===== src/rtl/d_sramlike_axi_bridge_pkg.sv =====
// Shared definitions for the D-cache SRAM-like to AXI bridge: AXI field
// constants, access sizes, bridge state encodings and byte-strobe helpers.
package d_sramlike_axi_bridge_pkg;

  localparam logic [1:0] AXI_BURST_INCR  = 2'b01;
  localparam logic [1:0] AXI_RESP_OKAY   = 2'b00;
  localparam logic [1:0] AXI_RESP_SLVERR = 2'b10;

  localparam logic [1:0] SIZE_BYTE = 2'b00;
  localparam logic [1:0] SIZE_HALF = 2'b01;
  localparam logic [1:0] SIZE_WORD = 2'b10;

  typedef enum logic [2:0] {
    ST_IDLE    = 3'd0,
    ST_RD_ADDR = 3'd1,
    ST_RD_DATA = 3'd2,
    ST_WR_ADDR = 3'd3,
    ST_WR_RESP = 3'd4
  } bridge_state_e;

  // Byte-lane enables for an access; also shared with the cache write-mask logic.
  function automatic logic [3:0] size_addr_to_strb(input logic [1:0] size,
                                                   input logic [1:0] addr_lo);
    logic [3:0] strb;
    case (size)
      SIZE_BYTE: strb = 4'b0001 << addr_lo;
      SIZE_HALF: strb = addr_lo[1] ? 4'b1100 : 4'b0011;
      default:   strb = 4'b1111;
    endcase
    return strb;
  endfunction

  // The reserved size code 11 is issued as a word transfer.
  function automatic logic [2:0] size_to_axsize(input logic [1:0] size);
    logic [2:0] axsize;
    case (size)
      SIZE_BYTE: axsize = 3'b000;
      SIZE_HALF: axsize = 3'b001;
      default:   axsize = 3'b010;
    endcase
    return axsize;
  endfunction

endpackage


===== src/rtl/d_sramlike_axi_bridge.sv =====
// Single-outstanding, single-beat AXI master fronting the write-back D-cache
// miss/writeback port. One request is latched in IDLE and carried to completion.
module d_sramlike_axi_bridge
  import d_sramlike_axi_bridge_pkg::*;
#(
  parameter int          ID_WIDTH = 4,
  parameter int unsigned AXI_ID   = 1
) (
  input  logic                clk,
  input  logic                rst,
  // cache side
  input  logic                req,
  input  logic                wr,
  input  logic [1:0]          size,
  input  logic [31:0]         addr,
  input  logic [31:0]         wdata,
  output logic [31:0]         rdata,
  output logic                addr_ok,
  output logic                data_ok,
  // AR
  output logic [ID_WIDTH-1:0] arid,
  output logic [31:0]         araddr,
  output logic [7:0]          arlen,
  output logic [2:0]          arsize,
  output logic [1:0]          arburst,
  output logic                arvalid,
  input  logic                arready,
  // R
  input  logic [ID_WIDTH-1:0] rid,
  input  logic [31:0]         rdata_i,
  input  logic [1:0]          rresp,
  input  logic                rlast,
  input  logic                rvalid,
  output logic                rready,
  // AW
  output logic [ID_WIDTH-1:0] awid,
  output logic [31:0]         awaddr,
  output logic [7:0]          awlen,
  output logic [2:0]          awsize,
  output logic [1:0]          awburst,
  output logic                awvalid,
  input  logic                awready,
  // W
  output logic [31:0]         wdata_o,
  output logic [3:0]          wstrb,
  output logic                wlast,
  output logic                wvalid,
  input  logic                wready,
  // B
  input  logic [ID_WIDTH-1:0] bid,
  input  logic [1:0]          bresp,
  input  logic                bvalid,
  output logic                bready
);

  bridge_state_e state_r;
  logic          wr_q;
  logic [1:0]    size_q;
  logic [31:0]   addr_q;
  logic [31:0]   wdata_q;
  logic          aw_done_r;
  logic          w_done_r;

  logic          aw_hs_s;
  logic          w_hs_s;
  logic          wr_complete_s;
  logic          unused_s;

  assign aw_hs_s = awvalid & awready;
  assign w_hs_s  = wvalid & wready;
  // The write is accepted on the cycle the later of AW/W completes, whichever order they arrive in.
  assign wr_complete_s = (state_r == ST_WR_ADDR) & (aw_done_r | aw_hs_s) & (w_done_r | w_hs_s);

  assign addr_ok = (arvalid & arready) | wr_complete_s;
  assign data_ok = (rvalid & rready) | (bvalid & bready);
  assign rdata   = rdata_i;

  assign arid    = AXI_ID[ID_WIDTH-1:0];
  assign araddr  = addr_q;
  assign arlen   = 8'd0;
  assign arsize  = size_to_axsize(size_q);
  assign arburst = AXI_BURST_INCR;

  assign awid    = AXI_ID[ID_WIDTH-1:0];
  assign awaddr  = addr_q;
  assign awlen   = 8'd0;
  assign awsize  = size_to_axsize(size_q);
  assign awburst = AXI_BURST_INCR;

  assign wdata_o = wdata_q;
  assign wstrb   = size_addr_to_strb(size_q, addr_q[1:0]);
  assign wlast   = 1'b1;

  // Responses carry no error path and ids are not checked.
  assign unused_s = ^{rid, rresp, rlast, bid, bresp, wr_q};

  // Bridge FSM: request latch, channel valid/ready registers and AW/W completion flags.
  always_ff @(posedge clk or posedge rst) begin
    if (rst) begin
      state_r   <= ST_IDLE;
      wr_q      <= 1'b0;
      size_q    <= 2'b00;
      addr_q    <= 32'd0;
      wdata_q   <= 32'd0;
      aw_done_r <= 1'b0;
      w_done_r  <= 1'b0;
      arvalid   <= 1'b0;
      awvalid   <= 1'b0;
      wvalid    <= 1'b0;
      rready    <= 1'b0;
      bready    <= 1'b0;
    end else begin
      case (state_r)
        ST_IDLE: begin
          if (req) begin
            wr_q    <= wr;
            size_q  <= size;
            addr_q  <= addr;
            wdata_q <= wdata;
            if (wr) begin
              state_r <= ST_WR_ADDR;
              awvalid <= 1'b1;
              wvalid  <= 1'b1;
            end else begin
              state_r <= ST_RD_ADDR;
              arvalid <= 1'b1;
            end
          end
        end
        ST_RD_ADDR: begin
          if (arvalid && arready) begin
            arvalid <= 1'b0;
            rready  <= 1'b1;
            state_r <= ST_RD_DATA;
          end
        end
        ST_RD_DATA: begin
          if (rvalid && rready) begin
            rready  <= 1'b0;
            state_r <= ST_IDLE;
          end
        end
        ST_WR_ADDR: begin
          if (aw_hs_s) begin
            awvalid   <= 1'b0;
            aw_done_r <= 1'b1;
          end
          if (w_hs_s) begin
            wvalid   <= 1'b0;
            w_done_r <= 1'b1;
          end
          if (wr_complete_s) begin
            aw_done_r <= 1'b0;
            w_done_r  <= 1'b0;
            bready    <= 1'b1;
            state_r   <= ST_WR_RESP;
          end
        end
        ST_WR_RESP: begin
          if (bvalid && bready) begin
            bready  <= 1'b0;
            state_r <= ST_IDLE;
          end
        end
        default: begin
          state_r   <= ST_IDLE;
          aw_done_r <= 1'b0;
          w_done_r  <= 1'b0;
          arvalid   <= 1'b0;
          awvalid   <= 1'b0;
          wvalid    <= 1'b0;
          rready    <= 1'b0;
          bready    <= 1'b0;
        end
      endcase
    end
  end

endmodule


===== config.mk =====
export PLATFORM = ihp-sg13g2
export DESIGN_NAME = d_sramlike_axi_bridge
export DESIGN_NICKNAME = d
export VERILOG_FILES = /design/src/rtl/d_sramlike_axi_bridge_pkg.sv /design/src/rtl/d_sramlike_axi_bridge.sv
export SDC_FILE = /design/constraint.sdc
export NUM_CORES = 1
export LEC_CHECK = 0
export BUFFER_PORTS_ARGS = -buffer_cell sg13g2_buf_4
export CAP_MARGIN = 20
export CORE_MARGIN = 30
export CORE_UTILIZATION = 39
export CTS_BUF_LIST = sg13g2_buf_16
export DETAILED_ROUTE_END_ITERATION = 10
export PLACE_DENSITY = 0.86
export SLEW_MARGIN = 20
export SYNTH_ARGS = -nofsm -noshare
export SYNTH_HDL_FRONTEND = slang
export SYNTH_SLANG_ARGS = --single-unit

===== constraint.sdc =====
create_clock -name clk -period 1.61 [get_ports clk]
set_input_delay 0 -clock clk [delete_from_list [all_inputs] [get_ports clk]]
set_output_delay 0 -clock clk [all_outputs]
set_load 0.05 [all_outputs]

==> results of run 1 <==
-- path summary, 6_finish.rpt --
path / startpoint / endpoint
hold reg to reg: w_done_r / w_done_r
max in group asynchronous: rst / wdata_o[18]
setup reg to reg: state_r[2] / araddr[4]
hold / removal: rdata_i[18] / rdata[18]
setup / recovery: state_r[2] / araddr[4]
min in group asynchronous: rst / araddr[20]
-- synthesized netlist by cell type --
master / instances
a21o_1: 9
a21oi_1: 4
a221oi_1: 2
a22oi_1: 5
and2_1: 1
and4_1: 1
buf_1: 100
buf_16: 5
buf_2: 1
buf_4: 3
dfrbpq_1: 76
inv_1: 7
mux2_1: 66
nand2_1: 8
nand2b_1: 3
nand3_1: 4
nand3b_1: 1
nand4_1: 3
nor2_1: 2
nor2_2: 1
nor2b_1: 4
nor3_1: 3
o21ai_1: 8
or2_1: 2
tiehi: 1
tielo: 1
-- sequential cells by signal, indices dropped and copies added (netlist names) --
signal and flops:
state_r 3, wdata_o 32, w_done_r 1, araddr 32
aw_done_r 1, arvalid 1, awvalid 1, rready 1
bready 1, wvalid 1, size_q 2
-- routing by layer --
metal   wire length [microns]  vias up
Metal4                    257        0
Metal3                   8690       47
Metal1                      -     1458
Metal5                      0        -
Metal2                  11600     1366
-- cells by family after synthesis --
kind of cell           count (synthesis)
and+or+nand+nor                       33
DFF                                   76
other                                  2
AOI/OAI and AO/OA                     28
buffers and inverters                116
muxes                                 66
-- through the flow --
step	instances	area, sq um	hold slack, ps	setup WS (ps)	power (mW)
2_1_floorplan	350	6790	131	81.0	7.75
3_3_place_gp	454	8680	0.199	436	9.53
3_5_place_dp	454	8680	0.199	410	9.64
4_1_cts	541	10600	0.199	402	11.9
5_1_grt	542	10600	0.410	290	12.3
6_report	542	10600	0.0371	406	11.9
-- cell usage in the layout, fill, tap and decap left out, types with 5 or more instances in the layout --
cell type      count
mux2_1            66
inv_1             11
tielo             26
buf_4            185
nand2_1            8
a21o_1             9
dlygate4sd3_1     67
o21ai_1            8
tiehi              5
buf_1             26
buf_16            17
a22oi_1            5
dfrbpq_1          76
-- cell type report --
class / count / area, sq um / area share, %
multi-input combinational: 127 / 1800 / 17.1
timing repair buffer: 280 / 3990 / 37.7
clock inverter: 4 / 21.8 / 0.206
tie: 31 / 225 / 2.13
clock buffer: 17 / 771 / 7.30
sequential: 76 / 3720 / 35.2
inverter: 7 / 38.1 / 0.361
-- power by group through the flow --
stage	combinational, mW	sequential [mW]	clock [mW]
5_1_grt	5.63	4.42	2.25
6_report	5.41	4.33	2.14
4_1_cts	5.42	4.33	2.18
2_1_floorplan	2.20	5.55	0
3_3_place_gp	5.23	4.30	0
3_5_place_dp	5.31	4.33	0
==> impl_metrics.env, run 1 <==
export IMPL_reg2reg_slack_ps=410
export IMPL_r2r_cells=5
export IMPL_htreeDepth=4
export IMPL_synth_simple_gate_area_share_pct=4.52
export IMPL_hold_viol=0
export IMPL_die_h_microns=190
export IMPL_dieWidth_microns=190
export IMPL_end_kind="flip-flop"
export IMPL_synth_area_leader_cell="dfrbpq_1"
export IMPL_syn_avg_cell_area_sq_um=20.5
export IMPL_drive_gt1_share_pct=37.8
export IMPL_synthXorXnorAreaFrac_pct=0
export IMPL_status="finished, violations left"
export IMPL_cts_tree="done"
export IMPL_syn2layout_area_growth_pct=60.5
export IMPL_slew_viol_final=0
export IMPL_power_frac_comb_pct=45.5
export IMPL_synth_seq_area_share_pct=56.6
export IMPL_use_metal3_pct=11.6
export IMPL_metal4_usage_pct=0.295
export IMPL_drt_initial_drc_count=95
export IMPL_num_antenna_cells=0
export IMPL_vias=2871
export IMPL_antenna_found_initial=0
export IMPL_leakage_nw=512
export IMPL_io_pins=294
export IMPL_drv_cap=0
export IMPL_drt_pass1_iterations=4
export IMPL_timing_critical_path_mode_cell="buf_1"
export IMPL_ys_top_cells_by_area="dfrbpq_1 (57%), mux2_1 (18%), buf_1 (11%)"
export IMPL_synth_cell_types=26
export IMPL_place_congestion=0.618
export IMPL_synth_mux_area_share_pct=18.2
export IMPL_grt_pass1_wl_microns=28900
export IMPL_worstPathMaxFanout=8
export IMPL_max_freq_mhz=831
export IMPL_synth_comb_area_leader="multiplexers"
export IMPL_synth_cells=321
export IMPL_grt_ovfl_total=0
export IMPL_grt_busiest_layer="Metal2"
export IMPL_power_density_mw_per_mm2=1120
export IMPL_fin_util_pct=63.4
export IMPL_post_route_period_util_pct=74.8
export IMPL_grt_max_degree=17
export IMPL_cp_top_family="buffers and inverters"
export IMPL_wl_per_cell_microns=38.0
export IMPL_cts_made_buffers=17
export IMPL_start_util_pct=39.5
export IMPL_metal2_usage_pct=19.3
export IMPL_rsz0062_at_grt="no"
export IMPL_ant_nets=0
export IMPL_ys_ff_latch=76
export IMPL_drv_fanout=1
export IMPL_min_path_cells=0
export IMPL_grtUsageTotal_pct=7.57
export IMPL_setup_viol=0
export IMPL_clk_latency_ps=210
export IMPL_path_clk_slew_ps=20
export IMPL_core_sq_mm=0.0167
export IMPL_clockBufferDepth=2
export IMPL_postCtsSetupRepairBufs=0
export IMPL_n_tap_cell=0
export IMPL_clkPwrFrac_pct=18.1
export IMPL_yosysWarnings=1
export IMPL_max_slew_margin_rel_pct=90.5
export IMPL_synth_top_cell_area_share_pct=56.6
export IMPL_internal_power_mw=7.46
export IMPL_tightest_slew_ps=237
export IMPL_io_buffers=185
export IMPL_cp_slowest_cell="buf_1"
export IMPL_failed_checks="max-fanout violations"
export IMPL_crit_required_ps=1700
export IMPL_path_cells="inv_1 -> nand3_1 -> buf_1 -> buf_1 -> mux2_1"
export IMPL_wl_microns=20600
export IMPL_arrival_ps=1290
export IMPL_nNetsFinal=660
export IMPL_viasPerCell=5.30
export IMPL_p_sw_share_pct=37.2
export IMPL_syn_area_sq_mm=0.00658
export IMPL_post_route_drc_count=0
export IMPL_clock_sink_count=76
export IMPL_worstSetupStartpointType="flip-flop"
export IMPL_critPathMaxStageDelay_ps=250
export IMPL_hold_class="in -> out"
export IMPL_finClkSkew_ps=5.04
export IMPL_crit_buf_inv=3
export IMPL_row_count=34
export IMPL_synth_compound_area_share_pct=4.66
export IMPL_worst_path_stages=5
export IMPL_setup_tns_ps=0
export IMPL_ir_drop_v=0.0115
export IMPL_hpwl_microns=16200
export IMPL_grt_pass1_vias=3236
export IMPL_postCtsHoldBufs=66
export IMPL_nFillCells=735
export IMPL_sequentialPowerShare_pct=36.4
export IMPL_critPathKind="reg -> reg"
export IMPL_cts_resized=0
export IMPL_root_buffer="buf_16"
export IMPL_die_area_sq_mm=0.0361
export IMPL_p_sw_mw=4.42
export IMPL_fin_crit_ps=1200
(Power assumes the default switching activity.)
==> inputs of run 2 (changes only) <==
--- a/config.mk
+++ b/config.mk
@@ -8,10 +8,10 @@
 export BUFFER_PORTS_ARGS = -buffer_cell sg13g2_buf_4
 export CAP_MARGIN = 20
 export CORE_MARGIN = 30
-export CORE_UTILIZATION = 39
+export CORE_UTILIZATION = 43
 export CTS_BUF_LIST = sg13g2_buf_16
 export DETAILED_ROUTE_END_ITERATION = 10
-export PLACE_DENSITY = 0.86
+export PLACE_DENSITY = 0.89
 export SLEW_MARGIN = 20
 export SYNTH_ARGS = -nofsm -noshare
 export SYNTH_HDL_FRONTEND = slang
==> constraint.sdc (replaced) <==
create_clock -name clk -period 1.3 [get_ports clk]
set_input_delay 0 -clock clk [delete_from_list [all_inputs] [get_ports clk]]
set_output_delay 0 -clock clk [all_outputs]
set_load 0.05 [all_outputs]
==> run 2 against run 1 <==
Compared with the run above:
- the flow still finishes with violations (max-fanout violations)
- clock-buffer cell count unchanged
- clock power increased by 24%
- setup slack got worse by 300 ps
- sequential power increased by 25%
- cell count increased by 0.18%
- clock skew decreased by 2.3 ps
- critical path type is now reg -> out
- largest cell class unchanged
- largest power group unchanged
==> impl_metrics.env, run 2 (synthesis results as in run 1) <==
export IMPL_status="finished, violations left"
export IMPL_failed_checks="max-fanout violations"
export IMPL_worstPathMaxFanout=8
export IMPL_nNetsFinal=661
export IMPL_r2r_cells=5
export IMPL_hold_class="in -> out"
export IMPL_grt_ovfl_total=0
export IMPL_setup_viol=0
export IMPL_finClkSkew_ps=2.71
export IMPL_end_kind="output port"
export IMPL_fin_crit_ps=1190
export IMPL_layout_common_cells="buf_4 (185), dfrbpq_1 (76), mux2_1 (66), dlygate4sd3_1 (66), tielo (26)"
export IMPL_r2r_end="araddr[8]"
export IMPL_layout_commonest_cell="buf_4"
export IMPL_path_clk_slew_ps=20
export IMPL_hpwl_microns=15900
export IMPL_power_density_mw_per_mm2=1400
export IMPL_drt_initial_drc_count=166
export IMPL_vias=2996
export IMPL_cts_resized=0
export IMPL_post_route_period_util_pct=91.6
export IMPL_n_tap_cell=0
export IMPL_post_route_drc_count=0
export IMPL_r2r_start="state_r[0]"
export IMPL_clk_latency_ps=210
export IMPL_critPathKind="reg -> out"
export IMPL_max_freq_mhz=839
export IMPL_num_antenna_cells=0
export IMPL_viasPerCell=5.52
export IMPL_antenna_found_initial=0
export IMPL_dieWidth_microns=184
export IMPL_postPlaceCellArea_sq_mm=0.00869
export IMPL_htreeDepth=4
export IMPL_syn2layout_area_growth_pct=60.7
export IMPL_grt_pass1_wl_microns=29900
export IMPL_drive_gt1_share_pct=38.9
export IMPL_die_h_microns=184
export IMPL_place_congestion=0.626
export IMPL_die_area_sq_mm=0.0338
export IMPL_row_count=32
export IMPL_min_to="rdata[24]"
export IMPL_io_pins=294
export IMPL_slew_viol_final=0
export IMPL_hp_start="rdata_i[24]"
export IMPL_crit_required_ps=1300
export IMPL_start_util_pct=44.1
export IMPL_cts_made_buffers=17
export IMPL_drv_cap=0
export IMPL_power_mw=14.8
export IMPL_grtUsageTotal_pct=8.43
export IMPL_wl_microns=21200
export IMPL_arrival_ps=1190
export IMPL_tightest_slew_ps=241
export IMPL_grt_max_degree=17
export IMPL_leakage_nw=413
export IMPL_worstSetupStartpointType="flip-flop"
export IMPL_cts_tree="done"
export IMPL_root_buffer="buf_16"
export IMPL_clockBufferDepth=2
export IMPL_min_path_cells=0
export IMPL_setup_tns_ps=0
export IMPL_io_buffers=185
export IMPL_final_area_sq_mm=0.0106
export IMPL_ant_nets=0
export IMPL_drv_fanout=1
export IMPL_drt_pass1_iterations=4
export IMPL_reg2reg_slack_ps=140
export IMPL_grt_pass1_vias=3295
export IMPL_hold_viol=0
export IMPL_wl_per_cell_microns=39.1
export IMPL_clock_sink_count=76
export IMPL_core_sq_mm=0.0149
export IMPL_max_slew_margin_rel_pct=90.4
export IMPL_ir_drop_v=0.0117
-- run 2: cell count changes in the layout (fill, tap and decap cells not counted) --
cell	change
inv_2	+1
buf_1	-3
dlygate4sd3_1	-1
inv_1	-1
buf_2	+5
-- run 2: routing by layer --
| layer | vias up | track usage (%) | share of wire, % | wire, microns |
|---|---|---|---|---|
| Metal5 | - | 0 | 0 | 0 |
| Metal4 | 0 | 0.316 | 2.7 | 572 |
| Metal3 | 94 | 12.9 | 43 | 9160 |
| Metal2 | 1440 | 21.4 | 54 | 11500 |
| Metal1 | 1462 | - | - | - |
-- run 2: worst max-delay path by stage --
stage                           from         end  slack [ps]  cells past startpoint
after global routing      state_r[0]     addr_ok         -20                      5
after CTS                 state_r[0]     addr_ok          80                      5
after detailed placement  state_r[2]  araddr[13]         180                      5
final                     state_r[0]     addr_ok         110                      5
after floorplan               wvalid     addr_ok         390                      3
after global placement    state_r[2]   araddr[9]         200                      5
-- run 2: timing repair --
action | 4_1_cts | 5_1_grt
hold buffers | 66 | 0
endpoints found under the setup margin | 0 | 1
setup buffers | 0 | 2
hold endpoints to repair | 66 | 0
-- run 2: area by class of cell --
| type | count | area [sq um] |
|---|---|---|
| repair buffers | 281 | 3990 |
| fillers | 542 | 4350 |
| inverters | 7 | 39.9 |
| tie cells | 31 | 225 |
| clock inverters | 4 | 21.8 |
| flip-flops and latches | 76 | 3720 |
| clock buffers | 17 | 771 |
| multi-input cells | 127 | 1800 |
-- run 2: power by group --
part	total (mW)	internal [mW]	switching, mW
Clock	2.65	1.89	0.759
Sequential	5.40	4.75	0.645
Combinational	6.72	2.60	4.11
Total	14.8	9.25	5.52
-- run 2: critical path: stages, from the launching register on --
cell	delay [ps]
dfrbpq_1	240
buf_1	180
and2_1	160
nand4_1	190
nand2_1	80
buf_4	140
-- run 2: per-stage QoR --
step                setup WS, ps  utilization, %  hold slack [ps]  instances
global placement             195            58.2            0.199        454
CTS                         79.1            70.8            0.199        541
finish                       109            70.9           0.0392        543
detailed placement           177            58.2            0.199        454
floorplan                    388               -              131        350
global route               -22.1            70.9            0.457        543
==> inputs of run 3 (changes only) <==
--- a/config.mk
+++ b/config.mk
@@ -11,8 +11,10 @@
 export CORE_UTILIZATION = 43
 export CTS_BUF_LIST = sg13g2_buf_16
 export DETAILED_ROUTE_END_ITERATION = 10
-export PLACE_DENSITY = 0.89
+export PLACE_DENSITY_LB_ADDON = 0.2
+export REMOVE_ABC_BUFFERS = 1
 export SLEW_MARGIN = 20
 export SYNTH_ARGS = -nofsm -noshare
 export SYNTH_HDL_FRONTEND = slang
 export SYNTH_SLANG_ARGS = --single-unit
+export TNS_END_PERCENT = 10
==> run 3 against run 2 <==
Compared with the run above:
- the run still ends with max-fanout violations unresolved
- power fell by 0.72%
- clock skew barely moved
- combinational power barely moved
- critical path type is now reg -> reg
- first-iteration DRC count fell by 38%
- global-route usage fell by 0.36 points
- sequential power fell by 1%
- critical endpoint is now araddr[3]
- highest routed layer is now Metal5
- setup slack improved by 13 ps
==> impl_metrics.env, run 3 (synthesis results as in run 1) <==
export IMPL_internal_power_mw=9.25
export IMPL_post_route_drc_count=0
export IMPL_wl_microns=20600
export IMPL_power_mw=14.7
export IMPL_r2r_start="state_r[0]"
export IMPL_wl_per_cell_microns=37.8
export IMPL_max_freq_mhz=849
export IMPL_grt_pass1_wl_microns=28400
export IMPL_io_pins=294
export IMPL_drv_cap=0
export IMPL_grt_pass1_vias=3282
export IMPL_rsz0062_at_grt="yes"
export IMPL_hp_start="rdata_i[13]"
export IMPL_cts_made_buffers=17
export IMPL_holdWs_ps=0.631
export IMPL_ir_drop_v=0.0243
export IMPL_drt_initial_drc_count=103
export IMPL_cp_startpoint="state_r[0]"
export IMPL_root_buffer="buf_16"
export IMPL_end_kind="flip-flop"
export IMPL_grtUsageTotal_pct=8.08
export IMPL_failed_checks="max-fanout violations"
export IMPL_grt_max_degree=17
export IMPL_path_clk_slew_ps=20
export IMPL_die_h_microns=184
export IMPL_status="finished, violations left"
export IMPL_sequentialPowerShare_pct=36.3
export IMPL_setup_viol=0
export IMPL_hold_viol=0
export IMPL_clockBufferDepth=2
export IMPL_cp_slowest_cell="dfrbpq_1"
export IMPL_n_tap_cell=0
export IMPL_row_count=32
export IMPL_drt_metal2_wl_microns=11100
export IMPL_p_sw_share_pct=36.9
export IMPL_fin_util_pct=71.1
export IMPL_power_density_mw_per_mm2=1380
export IMPL_path_cells="nor2_2 -> nand3_1 -> buf_2 -> buf_1 -> mux2_1"
export IMPL_leakage_nw=404
export IMPL_hold_class="in -> out"
export IMPL_viasPerCell=5.25
export IMPL_start_util_pct=44.1
export IMPL_die_area_sq_mm=0.0338
export IMPL_p_sw_mw=5.40
export IMPL_dr_wl_metal4_microns=94
export IMPL_core_sq_mm=0.0149
export IMPL_cts_tree="done"
export IMPL_antenna_found_initial=0
export IMPL_finClkSkew_ps=2.92
export IMPL_place_congestion=0.601
export IMPL_power_frac_comb_pct=45.6
export IMPL_io_buffers=185
export IMPL_post_route_period_util_pct=90.6
export IMPL_hpwl_microns=16000
export IMPL_critPathMaxStageDelay_ps=220
export IMPL_setup_tns_ps=0
export IMPL_crit_required_ps=1380
export IMPL_drt_pass1_iterations=6
export IMPL_tightest_slew_ps=213
export IMPL_layout_common_cells="buf_4 (186), dfrbpq_1 (76), mux2_1 (66), dlygate4sd3_1 (66), buf_1 (28)"
export IMPL_clk_latency_ps=210
export IMPL_num_antenna_cells=0
export IMPL_clock_sink_count=76
export IMPL_dieWidth_microns=184
export IMPL_worstSetupStartpointType="flip-flop"
export IMPL_critPathKind="reg -> reg"
export IMPL_layout_commonest_cell="buf_4"
export IMPL_drv_fanout=1
export IMPL_arrival_ps=1260
export IMPL_nNetsFinal=664
export IMPL_syn2layout_area_growth_pct=61.2
export IMPL_ant_nets=0
export IMPL_slew_viol_final=0
export IMPL_max_slew_margin_rel_pct=91.5
export IMPL_worstPathMaxFanout=8
export IMPL_htreeDepth=4
export IMPL_dr_wl_metal3_microns=9360
export IMPL_fin_crit_ps=1180
export IMPL_vias=2865
export IMPL_drive_gt1_share_pct=38.1
export IMPL_grt_ovfl_total=0
export IMPL_clkPwrFrac_pct=18.1
## run 3: final timing paths
check                      cells past startpoint     endpoint  slack (ps)
min in group asynchronous                      3  wdata_o[19]         280
max in group asynchronous                      4    araddr[2]         790
max                                            5    araddr[3]         120
min                                            0    rdata[13]         0.6
max reg2reg                                    5    araddr[3]         120
min reg2reg                                    1    aw_done_r         310
## run 3: worst max-delay path, delay by kind of cell (launching register included)
family | cells | cell delay (ps)
DFF | 1 | 220
and+or+nand+nor | 2 | 290
muxes | 1 | 200
buffers and inverters | 2 | 340
## run 3: what timing repair did
action,CTS,global route
hold endpoints to repair,66,0
hold buffers,66,0
endpoints found under the setup margin,0,2
setup buffers,0,1
resized for setup,0,0
## run 3: final cells by class
| class | instances | area, sq um |
|---|---|---|
| clock buffers | 17 | 771 |
| flip-flops and latches | 76 | 3720 |
| inverters | 7 | 38.1 |
| repair buffers | 284 | 4030 |
| multi-input cells | 127 | 1800 |
| clock inverters | 4 | 21.8 |
| tie cells | 31 | 225 |
| fillers | 577 | 4310 |
## run 3: per-layer routing
metal	global-route usage, %	vias to the layer above	share of wire, %
Metal4	0.132	10	0.46
Metal2	19.5	1361	54
Metal3	13.2	26	45
Metal1	-	1468	-
Metal5	0.0835	-	0.51
## run 3: power by group through the flow
stage               clock network [mW]  logic [mW]  registers, mW
CTS                               2.68        6.72           5.33
global route                      2.77        6.99           5.44
detailed placement                   0        6.58           5.33
finish                            2.65        6.69           5.32
global placement                     0        6.54           5.31
floorplan                            0        1.52           7.78
## run 3: per-stage QoR
| step | std cells | worst slack [ps] | cell area (sq um) |
|---|---|---|---|
| floorplan | 241 | -1640 | 5790 |
| global placement | 458 | 172 | 8730 |
| detailed placement | 458 | 111 | 8730 |
| CTS | 545 | 84.4 | 10600 |
| global route | 546 | -2.84 | 10600 |
| finish | 546 | 122 | 10600 |
